**config.mk**
```make
export PLATFORM = asap7
export DESIGN_NAME = mem_port_arbiter
export DESIGN_NICKNAME = d
export VERILOG_FILES = /design/src/rtl/mem_arb_pkg.sv /design/src/rtl/mem_port_arbiter_tmo.sv /design/src/rtl/mem_port_arbiter.sv
export SDC_FILE = /design/constraint.sdc
export NUM_CORES = 1
export LEC_CHECK = 0
export BUFFER_PORTS_ARGS = -buffer_cell BUFx4_ASAP7_75t_R
export CORE_MARGIN = 0.75
export CORE_UTILIZATION = 28
export CORNER = BC
export DETAILED_ROUTE_END_ITERATION = 7
export GPL_TIMING_DRIVEN = 0
export PLACE_DENSITY = 0.64
export SLEW_MARGIN = 20
export SYNTH_ARGS = -nofsm -noshare
export SYNTH_HDL_FRONTEND = slang
export SYNTH_SLANG_ARGS = --single-unit
```
**constraint.sdc**
```tcl
# times in ps, capacitances in fF
create_clock -name clk -period 200 [get_ports clk]
set_input_delay 40 -clock clk [delete_from_list [all_inputs] [get_ports clk]]
set_output_delay 40 -clock clk [all_outputs]
set_load 5 [all_outputs]
```
**src/rtl/mem_arb_pkg.sv**
```systemverilog
// mem_arb_pkg: shared types and defaults for the IF/DM memory port arbiter.
// Tie-break policy is selected in the top by ARB_RR_EN.
package mem_arb_pkg;

    localparam int TIMEOUT_DEF = 16;

    typedef enum logic [1:0] {
        IDLE,
        BUSY_IF,
        BUSY_DM,
        RESP
    } arb_state_t;

    typedef enum logic {
        GNT_IF,
        GNT_DM
    } grant_t;

endpackage

```
**src/rtl/mem_port_arbiter_tmo.sv**
```systemverilog
// arb_timeout_cnt: counts busy cycles of one memory access.
// expire_o flags the last cycle an access may wait for mem_ack.
module arb_timeout_cnt #(
    parameter int TIMEOUT = 16
) (
    input  logic clk,
    input  logic rst,
    input  logic clr_i,
    input  logic en_i,
    output logic expire_o
);

    localparam int CW = $clog2(TIMEOUT);

    logic [CW-1:0] cnt_q, cnt_d;

    always_comb begin
        cnt_d = cnt_q;
        if (clr_i) begin
            cnt_d = '0;
        end else if (en_i) begin
            cnt_d = cnt_q + 1'b1;
        end
    end

    always_ff @(posedge clk) begin
        if (!rst) begin
            cnt_q <= '0;
        end else begin
            cnt_q <= cnt_d;
        end
    end

    assign expire_o = en_i && (cnt_q == CW'(TIMEOUT - 1));

endmodule

```
**src/rtl/mem_port_arbiter.sv**
```systemverilog
// mem_port_arbiter: shares one variable-latency memory between IF and DM.
// Define ARB_RR_EN for round-robin ties; default is fixed DM priority.
module mem_port_arbiter
    import mem_arb_pkg::*;
#(
    parameter int DATA_W  = 32,
    parameter int ADDR_W  = 32,
    parameter int TIMEOUT = TIMEOUT_DEF
) (
    input  logic              clk,
    input  logic              rst,
    input  logic              if_req,
    input  logic [ADDR_W-1:0] if_addr,
    output logic              if_ack,
    output logic [DATA_W-1:0] if_rdata,
    input  logic              dm_req,
    input  logic              dm_we,
    input  logic [ADDR_W-1:0] dm_addr,
    input  logic [DATA_W-1:0] dm_wdata,
    output logic              dm_ack,
    output logic [DATA_W-1:0] dm_rdata,
    output logic              err,
    output logic              mem_req,
    output logic              mem_we,
    output logic [ADDR_W-1:0] mem_addr,
    output logic [DATA_W-1:0] mem_wdata,
    input  logic              mem_ack,
    input  logic [DATA_W-1:0] mem_rdata
);

    arb_state_t        state_q, state_d;
    grant_t            gnt_q, gnt_d;
    logic              we_q, we_d;
    logic [ADDR_W-1:0] addr_q, addr_d;
    logic [DATA_W-1:0] wdata_q, wdata_d;
    logic [DATA_W-1:0] rdata_q, rdata_d;
    logic              err_q, err_d;
    logic              busy, resp, grant, pick_dm, expire;

    assign busy  = (state_q == BUSY_IF) || (state_q == BUSY_DM);
    assign resp  = (state_q == RESP);
    assign grant = (state_q == IDLE) && (if_req || dm_req);

`ifdef ARB_RR_EN
    grant_t last_q, last_d;

    // On a tie the port that lost last time wins.
    assign pick_dm = dm_req && (!if_req || last_q == GNT_IF);

    always_comb begin
        last_d = last_q;
        if (grant) begin
            last_d = pick_dm ? GNT_DM : GNT_IF;
        end
    end

    always_ff @(posedge clk) begin
        if (!rst) begin
            last_q <= GNT_IF;
        end else begin
            last_q <= last_d;
        end
    end
`else
    assign pick_dm = dm_req;
`endif

    always_comb begin
        state_d = state_q;
        gnt_d   = gnt_q;
        we_d    = we_q;
        addr_d  = addr_q;
        wdata_d = wdata_q;
        rdata_d = rdata_q;
        err_d   = err_q;
        unique case (state_q)
            IDLE: begin
                if (grant) begin
                    if (pick_dm) begin
                        gnt_d   = GNT_DM;
                        we_d    = dm_we;
                        addr_d  = dm_addr;
                        wdata_d = dm_wdata;
                        state_d = BUSY_DM;
                    end else begin
                        gnt_d   = GNT_IF;
                        we_d    = 1'b0;
                        addr_d  = if_addr;
                        wdata_d = '0;
                        state_d = BUSY_IF;
                    end
                end
            end
            BUSY_IF, BUSY_DM: begin
                // A late ack on the expiry cycle still counts as success.
                if (mem_ack) begin
                    rdata_d = mem_rdata;
                    err_d   = 1'b0;
                    state_d = RESP;
                end else if (expire) begin
                    rdata_d = '0;
                    err_d   = 1'b1;
                    state_d = RESP;
                end
            end
            RESP: begin
                state_d = IDLE;
            end
            default: begin
                state_d = IDLE;
            end
        endcase
    end

    always_ff @(posedge clk) begin
        if (!rst) begin
            state_q <= IDLE;
            gnt_q   <= GNT_IF;
            we_q    <= 1'b0;
            addr_q  <= '0;
            wdata_q <= '0;
            rdata_q <= '0;
            err_q   <= 1'b0;
        end else begin
            state_q <= state_d;
            gnt_q   <= gnt_d;
            we_q    <= we_d;
            addr_q  <= addr_d;
            wdata_q <= wdata_d;
            rdata_q <= rdata_d;
            err_q   <= err_d;
        end
    end

    arb_timeout_cnt #(
        .TIMEOUT (TIMEOUT)
    ) u_tmo (
        .clk      (clk),
        .rst      (rst),
        .clr_i    (grant),
        .en_i     (busy),
        .expire_o (expire)
    );

    assign mem_req   = busy;
    assign mem_we    = busy && we_q;
    assign mem_addr  = busy ? addr_q : '0;
    assign mem_wdata = busy ? wdata_q : '0;

    assign if_ack   = resp && (gnt_q == GNT_IF);
    assign dm_ack   = resp && (gnt_q == GNT_DM);
    assign if_rdata = if_ack ? rdata_q : '0;
    assign dm_rdata = dm_ack ? rdata_q : '0;
    assign err      = resp && err_q;

endmodule

```
Yosys cells after proc, flatten, opt, wreduce, memory -nomap -nowiden --
Index checks and enable logic that the tools add are counted.
Word-level totals: logic and storage cells 49, input port bits 134, flip-flop bits (word level) 105, output and inout bits 133
Operators by class: bitwise gates (word level) 2, add/sub/neg operators 1, reductions and logical operators 15, equal/unequal tests 6, muxes and demuxes 17
Operator list (number):
- 32-bit 2-to-1 mux | 8
- 2-bit 2-to-1 mux | 4
- 1-bit logical AND | 6
- 2-bit case mux with 3 select lines | 1
- 2-bit AND reduction | 3
- 4-bit by 1-bit adder with 4-bit output, second input constant | 1
- 2-bit == test, second input constant | 2
- 4-bit == test, second input constant | 1
- 1-bit 2-to-1 mux | 4
- 2-bit OR reduction | 2
- 3-bit != test, second input constant | 1
- 2-bit by 1-bit == test with 1-bit output, second input constant | 1
- 2-bit logical NOT | 1
- 1-bit logical OR | 2
- 2-bit != test, second input constant | 1
- 1-bit inverter | 2
- 2-bit nonzero test | 1

Longest topological paths before layout --
Gate-level depths: netlist (run 1).
depth after elaboration 6, gate-level depth with buffers 6, depth with buffers taken out 4

By module --
From an unflattened synthesis (run 1), not the netlist that was laid out.
Unflattened totals: cell total of the unflattened synthesis 631, area total of the unflattened synthesis 79.082 sq um
By module, submodules not included:
- mem_port_arbiter | instances 1, area an instance 76.151 sq um, seq. area each 29.452 sq um, cells an instance 608
- arb_timeout_cnt | instances 1, area an instance 2.931 sq um, seq. area each 1.166 sq um, cells an instance 23

Worst setup path after synthesis (run 1) --
OpenSTA, ideal clock, no wires.
kind register to output, start point register state_q[0], end point output mem_addr[10], stages on the path, launching flop included 6, required time 160.0 ps, arrival time 161.7 ps, buffers on the path 3, path slack -1.7 ps, cells stage by stage DFFHQNx1 > BUFx6f > XNOR2x2 > BUFx2 > BUFx3 > NOR2x1
On the way: longest elaborated chain between the ends 3, elaborated cells on any way between the ends 4, those cells by class 2 x eq/ne; 1 x mux; 1 x reduce/logical
Ends and longest elaborated chain:
- start, declared | line mem_port_arbiter.sv:31 | arb_state_t state_q, state_d;
- start signal, assigned | line mem_port_arbiter.sv:125 | state_q <= state_d;
- 2-bit by 1-bit == test with 1-bit output or 2-bit == test (tied branches) | line mem_port_arbiter.sv:40 | assign busy = (state_q == BUSY_IF) || (state_q == BUSY_DM);
- 1-bit logical OR (*) | line mem_port_arbiter.sv:40
- 32-bit 2-to-1 mux (*) | line mem_port_arbiter.sv:147 | assign mem_addr = busy ? addr_q : '0;
- end, declared | line mem_port_arbiter.sv:25 | output logic [ADDR_W-1:0] mem_addr,
Mark *: on every way between the ends. The rest lies on a longest branch, timed or not.

Final worst setup path (run 1) --
start point register state_q[0], end point output mem_addr[13]
Same word-level chain as after synthesis.

==> results of run 1 <==
Yosys cell counts (all sizes together):
| cell | number |
|---|---|
| NOR2 | 99 |
| OR3 | 4 |
| BUF | 53 |
| INV | 106 |
| OR4 | 1 |
| AO21 | 2 |
| XNOR2 | 2 |
| NAND2 | 33 |
| DFFHQN | 105 |
| AND3 | 3 |
| AOI211 | 33 |
| AOI221 | 1 |
| OA21 | 1 |
| OR2 | 1 |
| AND2 | 35 |
| OA211 | 37 |
| OAI21 | 5 |
| AO32 | 65 |
cell families (layout without fill, tap and decap cells):
kind of cell	count (synthesis)	count (layout)	share of synthesized area
flops	105	105	0.410
simple gates	176	177	0.208
compound gates	144	144	0.257
xor+xnor	2	2	0.00430
buf+inv	159	473	0.121
through the flow:
stage	TNS [ps]	instance area [um^2]	hold slack [ps]	cells
2_1_floorplan	-50.2	74.6	40.5	586
3_3_place_gp	-1020	105	41.5	972
3_5_place_dp	-1103	105	41.4	972
4_1_cts	-5141	121	3.43	1011
5_1_grt	-6718	125	0.926	1021
6_report	-5653	125	4.92	1021
worst min-delay path by stage:
stage	startpoint	to	cells past startpoint
final	dm_wdata[14]	wdata_q[14]	2
after global routing	dm_wdata[2]	wdata_q[2]	2
after CTS	dm_wdata[29]	wdata_q[29]	2
after detailed placement	addr_q[27]	addr_q[27]	1
after global placement	addr_q[5]	addr_q[5]	1
after floorplan	addr_q[0]	addr_q[0]	1
timing repair:
item / in CTS / in global routing
pin swaps: 6 / 13
setup buffers: 18 / 5
cloned: 7 / 6
gates resized for setup: 395 / 74
endpoints found under the setup margin: 132 / 163
worst max-delay path, stage by stage, from the launching register on:
cell	delay [ps]
DFFHQNx1_ASAP7_75t_R	42
BUFx6f_ASAP7_75t_R	15
XNOR2x2_ASAP7_75t_R	31
BUFx6f_ASAP7_75t_R	20
BUFx6f_ASAP7_75t_R	21
NOR2x2_ASAP7_75t_R	9
BUFx6f_ASAP7_75t_R	14
flip-flops by register name, indices dropped and copies added (netlist names):
name / flops
err_q: 1
rdata_q: 32
we_q: 1
gnt_q: 1
addr_q: 32
wdata_q: 32
state_q: 2
u_tmo.cnt_q: 4
final cells by class:
type / count / share of cell area
inverter: 106 / 0.0378
timing repair buffer: 300 / 0.295
clock inverter: 2 / 0.00116
clock buffer: 14 / 0.0168
multi-input combinational: 323 / 0.333
buffer: 51 / 0.0433
tap: 120 / 0.0279
sequential: 105 / 0.245
power by group:
part / switching, mW / leakage (nW) / total [mW] / internal, mW
sequential: 0.0878 / 17.1 / 1.00 / 0.913
clock: 0.279 / 1.91 / 0.556 / 0.277
combinational: 0.433 / 70.8 / 0.916 / 0.483
total: 0.800 / 89.8 / 2.47 / 1.67
per-layer routing:
metal / up-vias / GRT usage / wire, um
M5: 0 / 0.0314 / 122
M1: 2579 / - / -
M2: 3329 / 0.178 / 846
M3: 413 / 0.145 / 941
M6: 0 / 0 / 0
M7: - / 0 / 0
M4: 135 / 0.0445 / 257
==> impl_metrics.csv, run 1 <==
group,metric,value,unit
die,number_of_placed_i_o_pins,267,
worst_hold_path,hold_path.class,"input port to flop",
setup_path,regToRegEndpoint,"rdata_q[24]",
drt,route.detailed.wl_per_inst,2.12,um
synth,syn_avg_cell_area,0.127,um^2
sta,tcrit_tclk_final,1.23,
finish,post_route_cells_drive_above_1_share,0.625,
clocking,cts_inserted_buffers,9,
place,gp_congestion,0.543,
die,fp.coreArea,264,um^2
drt,vias,6456,
clocking,tritoncts,"built",
clocking,cts_hold_repair.buffers,0,
power_and_ir_drop,pwr_cell_area,19700,nW/um^2
sta,clock.fmax,4.05,GHz
die,die_height,17.8,um
grt,grt_start_max_net_pins,17,
clocking,clkLatencyLatePin,51,ps
clocking,clk_path_buf_depth,2,
setup_path,timing.critical_path.from,"state_q[0]",
synth,ys_ff_latch,105,
finish,layout.cells.most_common,"BUFx6f_ASAP7_75t_R",
clocking,cts_num_sinks,105,
setup_path,critPathRequiredTime,160,ps
sta,worstMarginPinSlew,44.8,ps
finish,areaGrowthSynthToFinish,67.7,%
setup_path,timing.rr.start,"state_q[0]",
sta,fin_ws,-46.9,ps
synth,synthCells,586,
place,detailedPlacementHpwl,1560,um
die,fp-row-count,60,
grt,wire_length_of_the_first_global_routing_pass,3290,um
finish,antenna_cells,0,
finish,highest_count_cells_in_the_layout_ignoring_fill_and_taps,"BUFx6f_ASAP7_75t_R (166), BUFx4_ASAP7_75t_R (142), DFFHQNx1_ASAP7_75t_R (105)",
grt,globalRouteOverflowTotal,0,
sta,unrepaired_setup_endpoints_after_global_routing,"true",
sta,finalHoldViolations,0,
clocking,cts.reportedPaths.clkPinSlew,23,ps
grt,first_global_vias,6375,
grt,combined_global_route_utilization_of_all_metal_layers,0.0806,
synth,synth_fp_nets,720,
power_and_ir_drop,p_total,2.47,mW
drt,initialDrtViolationCount,155,
synth,synth.top_cell.area_share,0.410,
status,violated_checks,"setup timing",
sta,report.final.setup_viol,163,
power_and_ir_drop,ir_drop,0.00462,V
die,chipWidth,17.8,um
drt,drc_violation_count_after_routing,0,
finish,area_taken_by_flip_flops_and_latches,30.6,um^2
clocking,ctsHtreeMaxLevel,3,
clocking,cts-root-buf,"BUFx4_ASAP7_75t_R",
setup_path,setup.worst_path.end_class,"primary output",
die,start_util,0.283,
flow_run,max-cap-violations,0,
power_and_ir_drop,p_leak,89.8,nW
setup_path,reg2reg_slack,-18,ps
die,die-area,318,um^2
setup_path,critical_path_data_arrival_time,207,ps
synth,sequential_area_share_after_synthesis,0.410,
synth,synthesis.area,74.6,um^2
sta,report.final.slew_viol_count,0,
synth,netlist-cell-type-count,23,
synth,netlist_top_cells_area,"DFFHQNx1_ASAP7_75t_R (41%), NOR2x1_ASAP7_75t_R (12%), AOI211x1_ASAP7_75t_R (7.7%)",
drt,via_per_inst,6.32,
sta,relSlewSlack,0.860,
drt,detail-route-antenna-nets,0,
synth,ys_warn_count,1,
setup_path,critical_path_peak_fanout,8,
synth,synthDominantAreaCellType,"DFFHQNx1_ASAP7_75t_R",
sta,clock-skew-final,4.20,ps
finish,finalNetCount,1030,
sta,post-route-min-period,247,ps
status,status,"complete, but fails checks",
setup_path,critPathKind,"flop to primary output",
setup_path,critPathLaunchType,"flop",
drt,drt_total_wl,2170,um
place,numPortBuffers,266,
setup_path,worst_reg2reg_path_length_in_cells,9,
finish,multiInputGateArea,41.7,um^2
finish,final_util,0.474,
drt,first_pass_iters,4,
place,pre_cts_slack,-24.5,ps
finish,n_fill_cell,1303,
setup_path,endpoint_of_the_worst_setup_timing_path,"mem_addr[13]",
Note: power is estimated with default switching activity, not from simulation.
==> run 2, diff against run 1 <==
--- a/config.mk
+++ b/config.mk
@@ -6,7 +6,7 @@
 export NUM_CORES = 1
 export LEC_CHECK = 0
 export BUFFER_PORTS_ARGS = -buffer_cell BUFx4_ASAP7_75t_R
-export CORE_MARGIN = 0.75
+export CORE_MARGIN = 1
 export CORE_UTILIZATION = 28
 export CORNER = BC
 export DETAILED_ROUTE_END_ITERATION = 7
==> impl_metrics.csv, run 2 (synthesized netlist as in run 1, its figures left out) <==
group,metric,value,unit
place,numPortBuffers,266,
setup_path,critical_path_peak_fanout,7,
drt,vias,6464,
worst_hold_path,hp-start,"dm_wdata[21]",
setup_path,critPathKind,"flop to primary output",
setup_path,regToRegEndpoint,"rdata_q[6]",
drt,route.detailed.wl_per_inst,2.18,um
sta,report.final.slew_viol_count,0,
drt,drc_violation_count_after_routing,0,
die,fp.coreArea,263,um^2
setup_path,reg2reg_slack,4,ps
sta,unrepaired_setup_endpoints_after_global_routing,"true",
place,pre_cts_slack,-23.3,ps
clocking,cts.reportedPaths.clkPinSlew,24,ps
setup_path,timing.rr.start,"state_q[1]",
clocking,cts_num_sinks,105,
power_and_ir_drop,ir_drop,0.00543,V
sta,clock-skew-final,4.53,ps
clocking,clkLatencyLatePin,51,ps
setup_path,critPathLaunchType,"flop",
place,placedCellCount,972,
sta,report.final.setup_viol,132,
finish,final_util,0.475,
worst_hold_path,whs_endpoint,"wdata_q[21]",
sta,fin_ws,-50.8,ps
power_and_ir_drop,p_total,2.43,mW
die,fp-row-count,60,
sta,tcrit_tclk_final,1.25,
drt,first_pass_iters,2,
die,chipWidth,18.3,um
finish,finalNetCount,1027,
clocking,clk_path_buf_depth,2,
die,number_of_placed_i_o_pins,267,
place,detailedPlacementHpwl,1610,um
sta,clock.fmax,3.99,GHz
sta,post-route-min-period,251,ps
sta,relSlewSlack,0.864,
setup_path,worst_reg2reg_path_length_in_cells,7,
grt,first_global_vias,6356,
clocking,cts_inserted_buffers,9,
clocking,cts-root-buf,"BUFx4_ASAP7_75t_R",
grt,grt_start_max_net_pins,17,
finish,areaGrowthSynthToFinish,67.6,%
grt,globalRouteOverflowTotal,0,
clocking,ctsHtreeMaxLevel,3,
power_and_ir_drop,pwr_cell_area,19400,nW/um^2
grt,combined_global_route_utilization_of_all_metal_layers,0.0790,
worst_hold_path,min_delay_path_depth,2,
setup_path,setup.worst_path.end_class,"primary output",
finish,post_route_cells_drive_above_1_share,0.618,
finish,antenna_cells,0,
clocking,tritoncts,"built",
finish,reg_top3,"addr_q x32, rdata_q x32, wdata_q x32",
place,gp_congestion,0.534,
drt,initialDrtViolationCount,126,
setup_path,critical_path_data_arrival_time,211,ps
finish,layout.cells.most_common,"BUFx4_ASAP7_75t_R",
flow_run,max-cap-violations,0,
finish,highest_count_cells_in_the_layout_ignoring_fill_and_taps,"BUFx4_ASAP7_75t_R (142), BUFx6f_ASAP7_75t_R (140), DFFHQNx1_ASAP7_75t_R (105)",
status,status,"complete, but fails checks",
setup_path,critPathRequiredTime,160,ps
die,die-area,336,um^2
die,die_height,18.3,um
status,violated_checks,"setup timing",
drt,via_per_inst,6.36,
drt,detail-route-antenna-nets,0,
power_and_ir_drop,p_leak,91.7,nW
sta,finalHoldViolations,0,
die,start_util,0.283,
finish,filler_free_cell_count_of_the_finished_design,1017,
drt,drt_total_wl,2220,um
sta,worstMarginPinSlew,43.5,ps
worst_hold_path,hold_path.class,"input port to flop",
grt,wire_length_of_the_first_global_routing_pass,3420,um
## run 2: layout make-up
cell class                      count  area (um^2)
Buffer                             51         5.89
Fill cell                        1239          138
Sequential cell                   105         30.6
Timing Repair Buffer              298         37.3
Inverter                          106         4.77
Clock buffer                       12         1.87
Tap cell                          120         3.50
Clock inverter                      3        0.219
Multi-Input combinational cell    322         40.9
## run 2: layer usage
layer	wire length, um	vias up	part of all wire	GRT usage
M7	0	-	0	0
M3	928	410	0.42	0.137
M1	-	2570	-	-
M5	147	8	0.066	0.0347
M4	277	139	0.12	0.0471
M6	0	0	0	0
M2	863	3337	0.39	0.174
## run 2: worst max-delay path: stages (launching register included)
cell and delay, ps:
DFFHQNx1_ASAP7_75t_R 42, BUFx6f_ASAP7_75t_R 16, XNOR2x2_ASAP7_75t_R 32, BUFx6f_ASAP7_75t_R 21, BUFx6f_ASAP7_75t_R 19, NOR2x1_ASAP7_75t_R 9
BUFx4f_ASAP7_75t_R 17
## run 2: worst max-delay path by stage
stage | slack [ps] | end | cells past startpoint | startpoint
after detailed placement | -23 | mem_addr[17] | 6 | state_q[0]
after global placement | -24 | mem_addr[17] | 6 | state_q[0]
after global routing | -59 | mem_addr[16] | 6 | state_q[1]
final | -51 | mem_addr[8] | 6 | state_q[1]
after floorplan | -2 | mem_addr[10] | 5 | state_q[0]
after CTS | -49 | dm_rdata[10] | 7 | state_q[1]
## run 2: timing repair
item / 4_1_cts / 5_1_grt
cloned: 11 / 2
gates resized for setup: 407 / 49
setup buffers: 14 / 7
hold endpoints to repair: 0 / 0
pin swaps: 3 / 3
hold buffers: 0 / 0
endpoints found under the setup margin: 132 / 133
## run 2: power by group
part           switching (mW)  internal, mW
Combinational           0.423         0.469
Clock                   0.278         0.255
Sequential             0.0871         0.913
Total                   0.788          1.64
## run 2: stage by stage
| stage | hold slack (ps) | cell area, um^2 | TNS, ps |
|---|---|---|---|
| 3_3_place_gp | 41.6 | 105 | -1022 |
| 3_5_place_dp | 41.4 | 105 | -1038 |
| 2_1_floorplan | 40.5 | 74.6 | -50.2 |
| 4_1_cts | 2.95 | 123 | -5345 |
| 5_1_grt | 0.905 | 125 | -6694 |
| 6_report | 4.69 | 125 | -5581 |
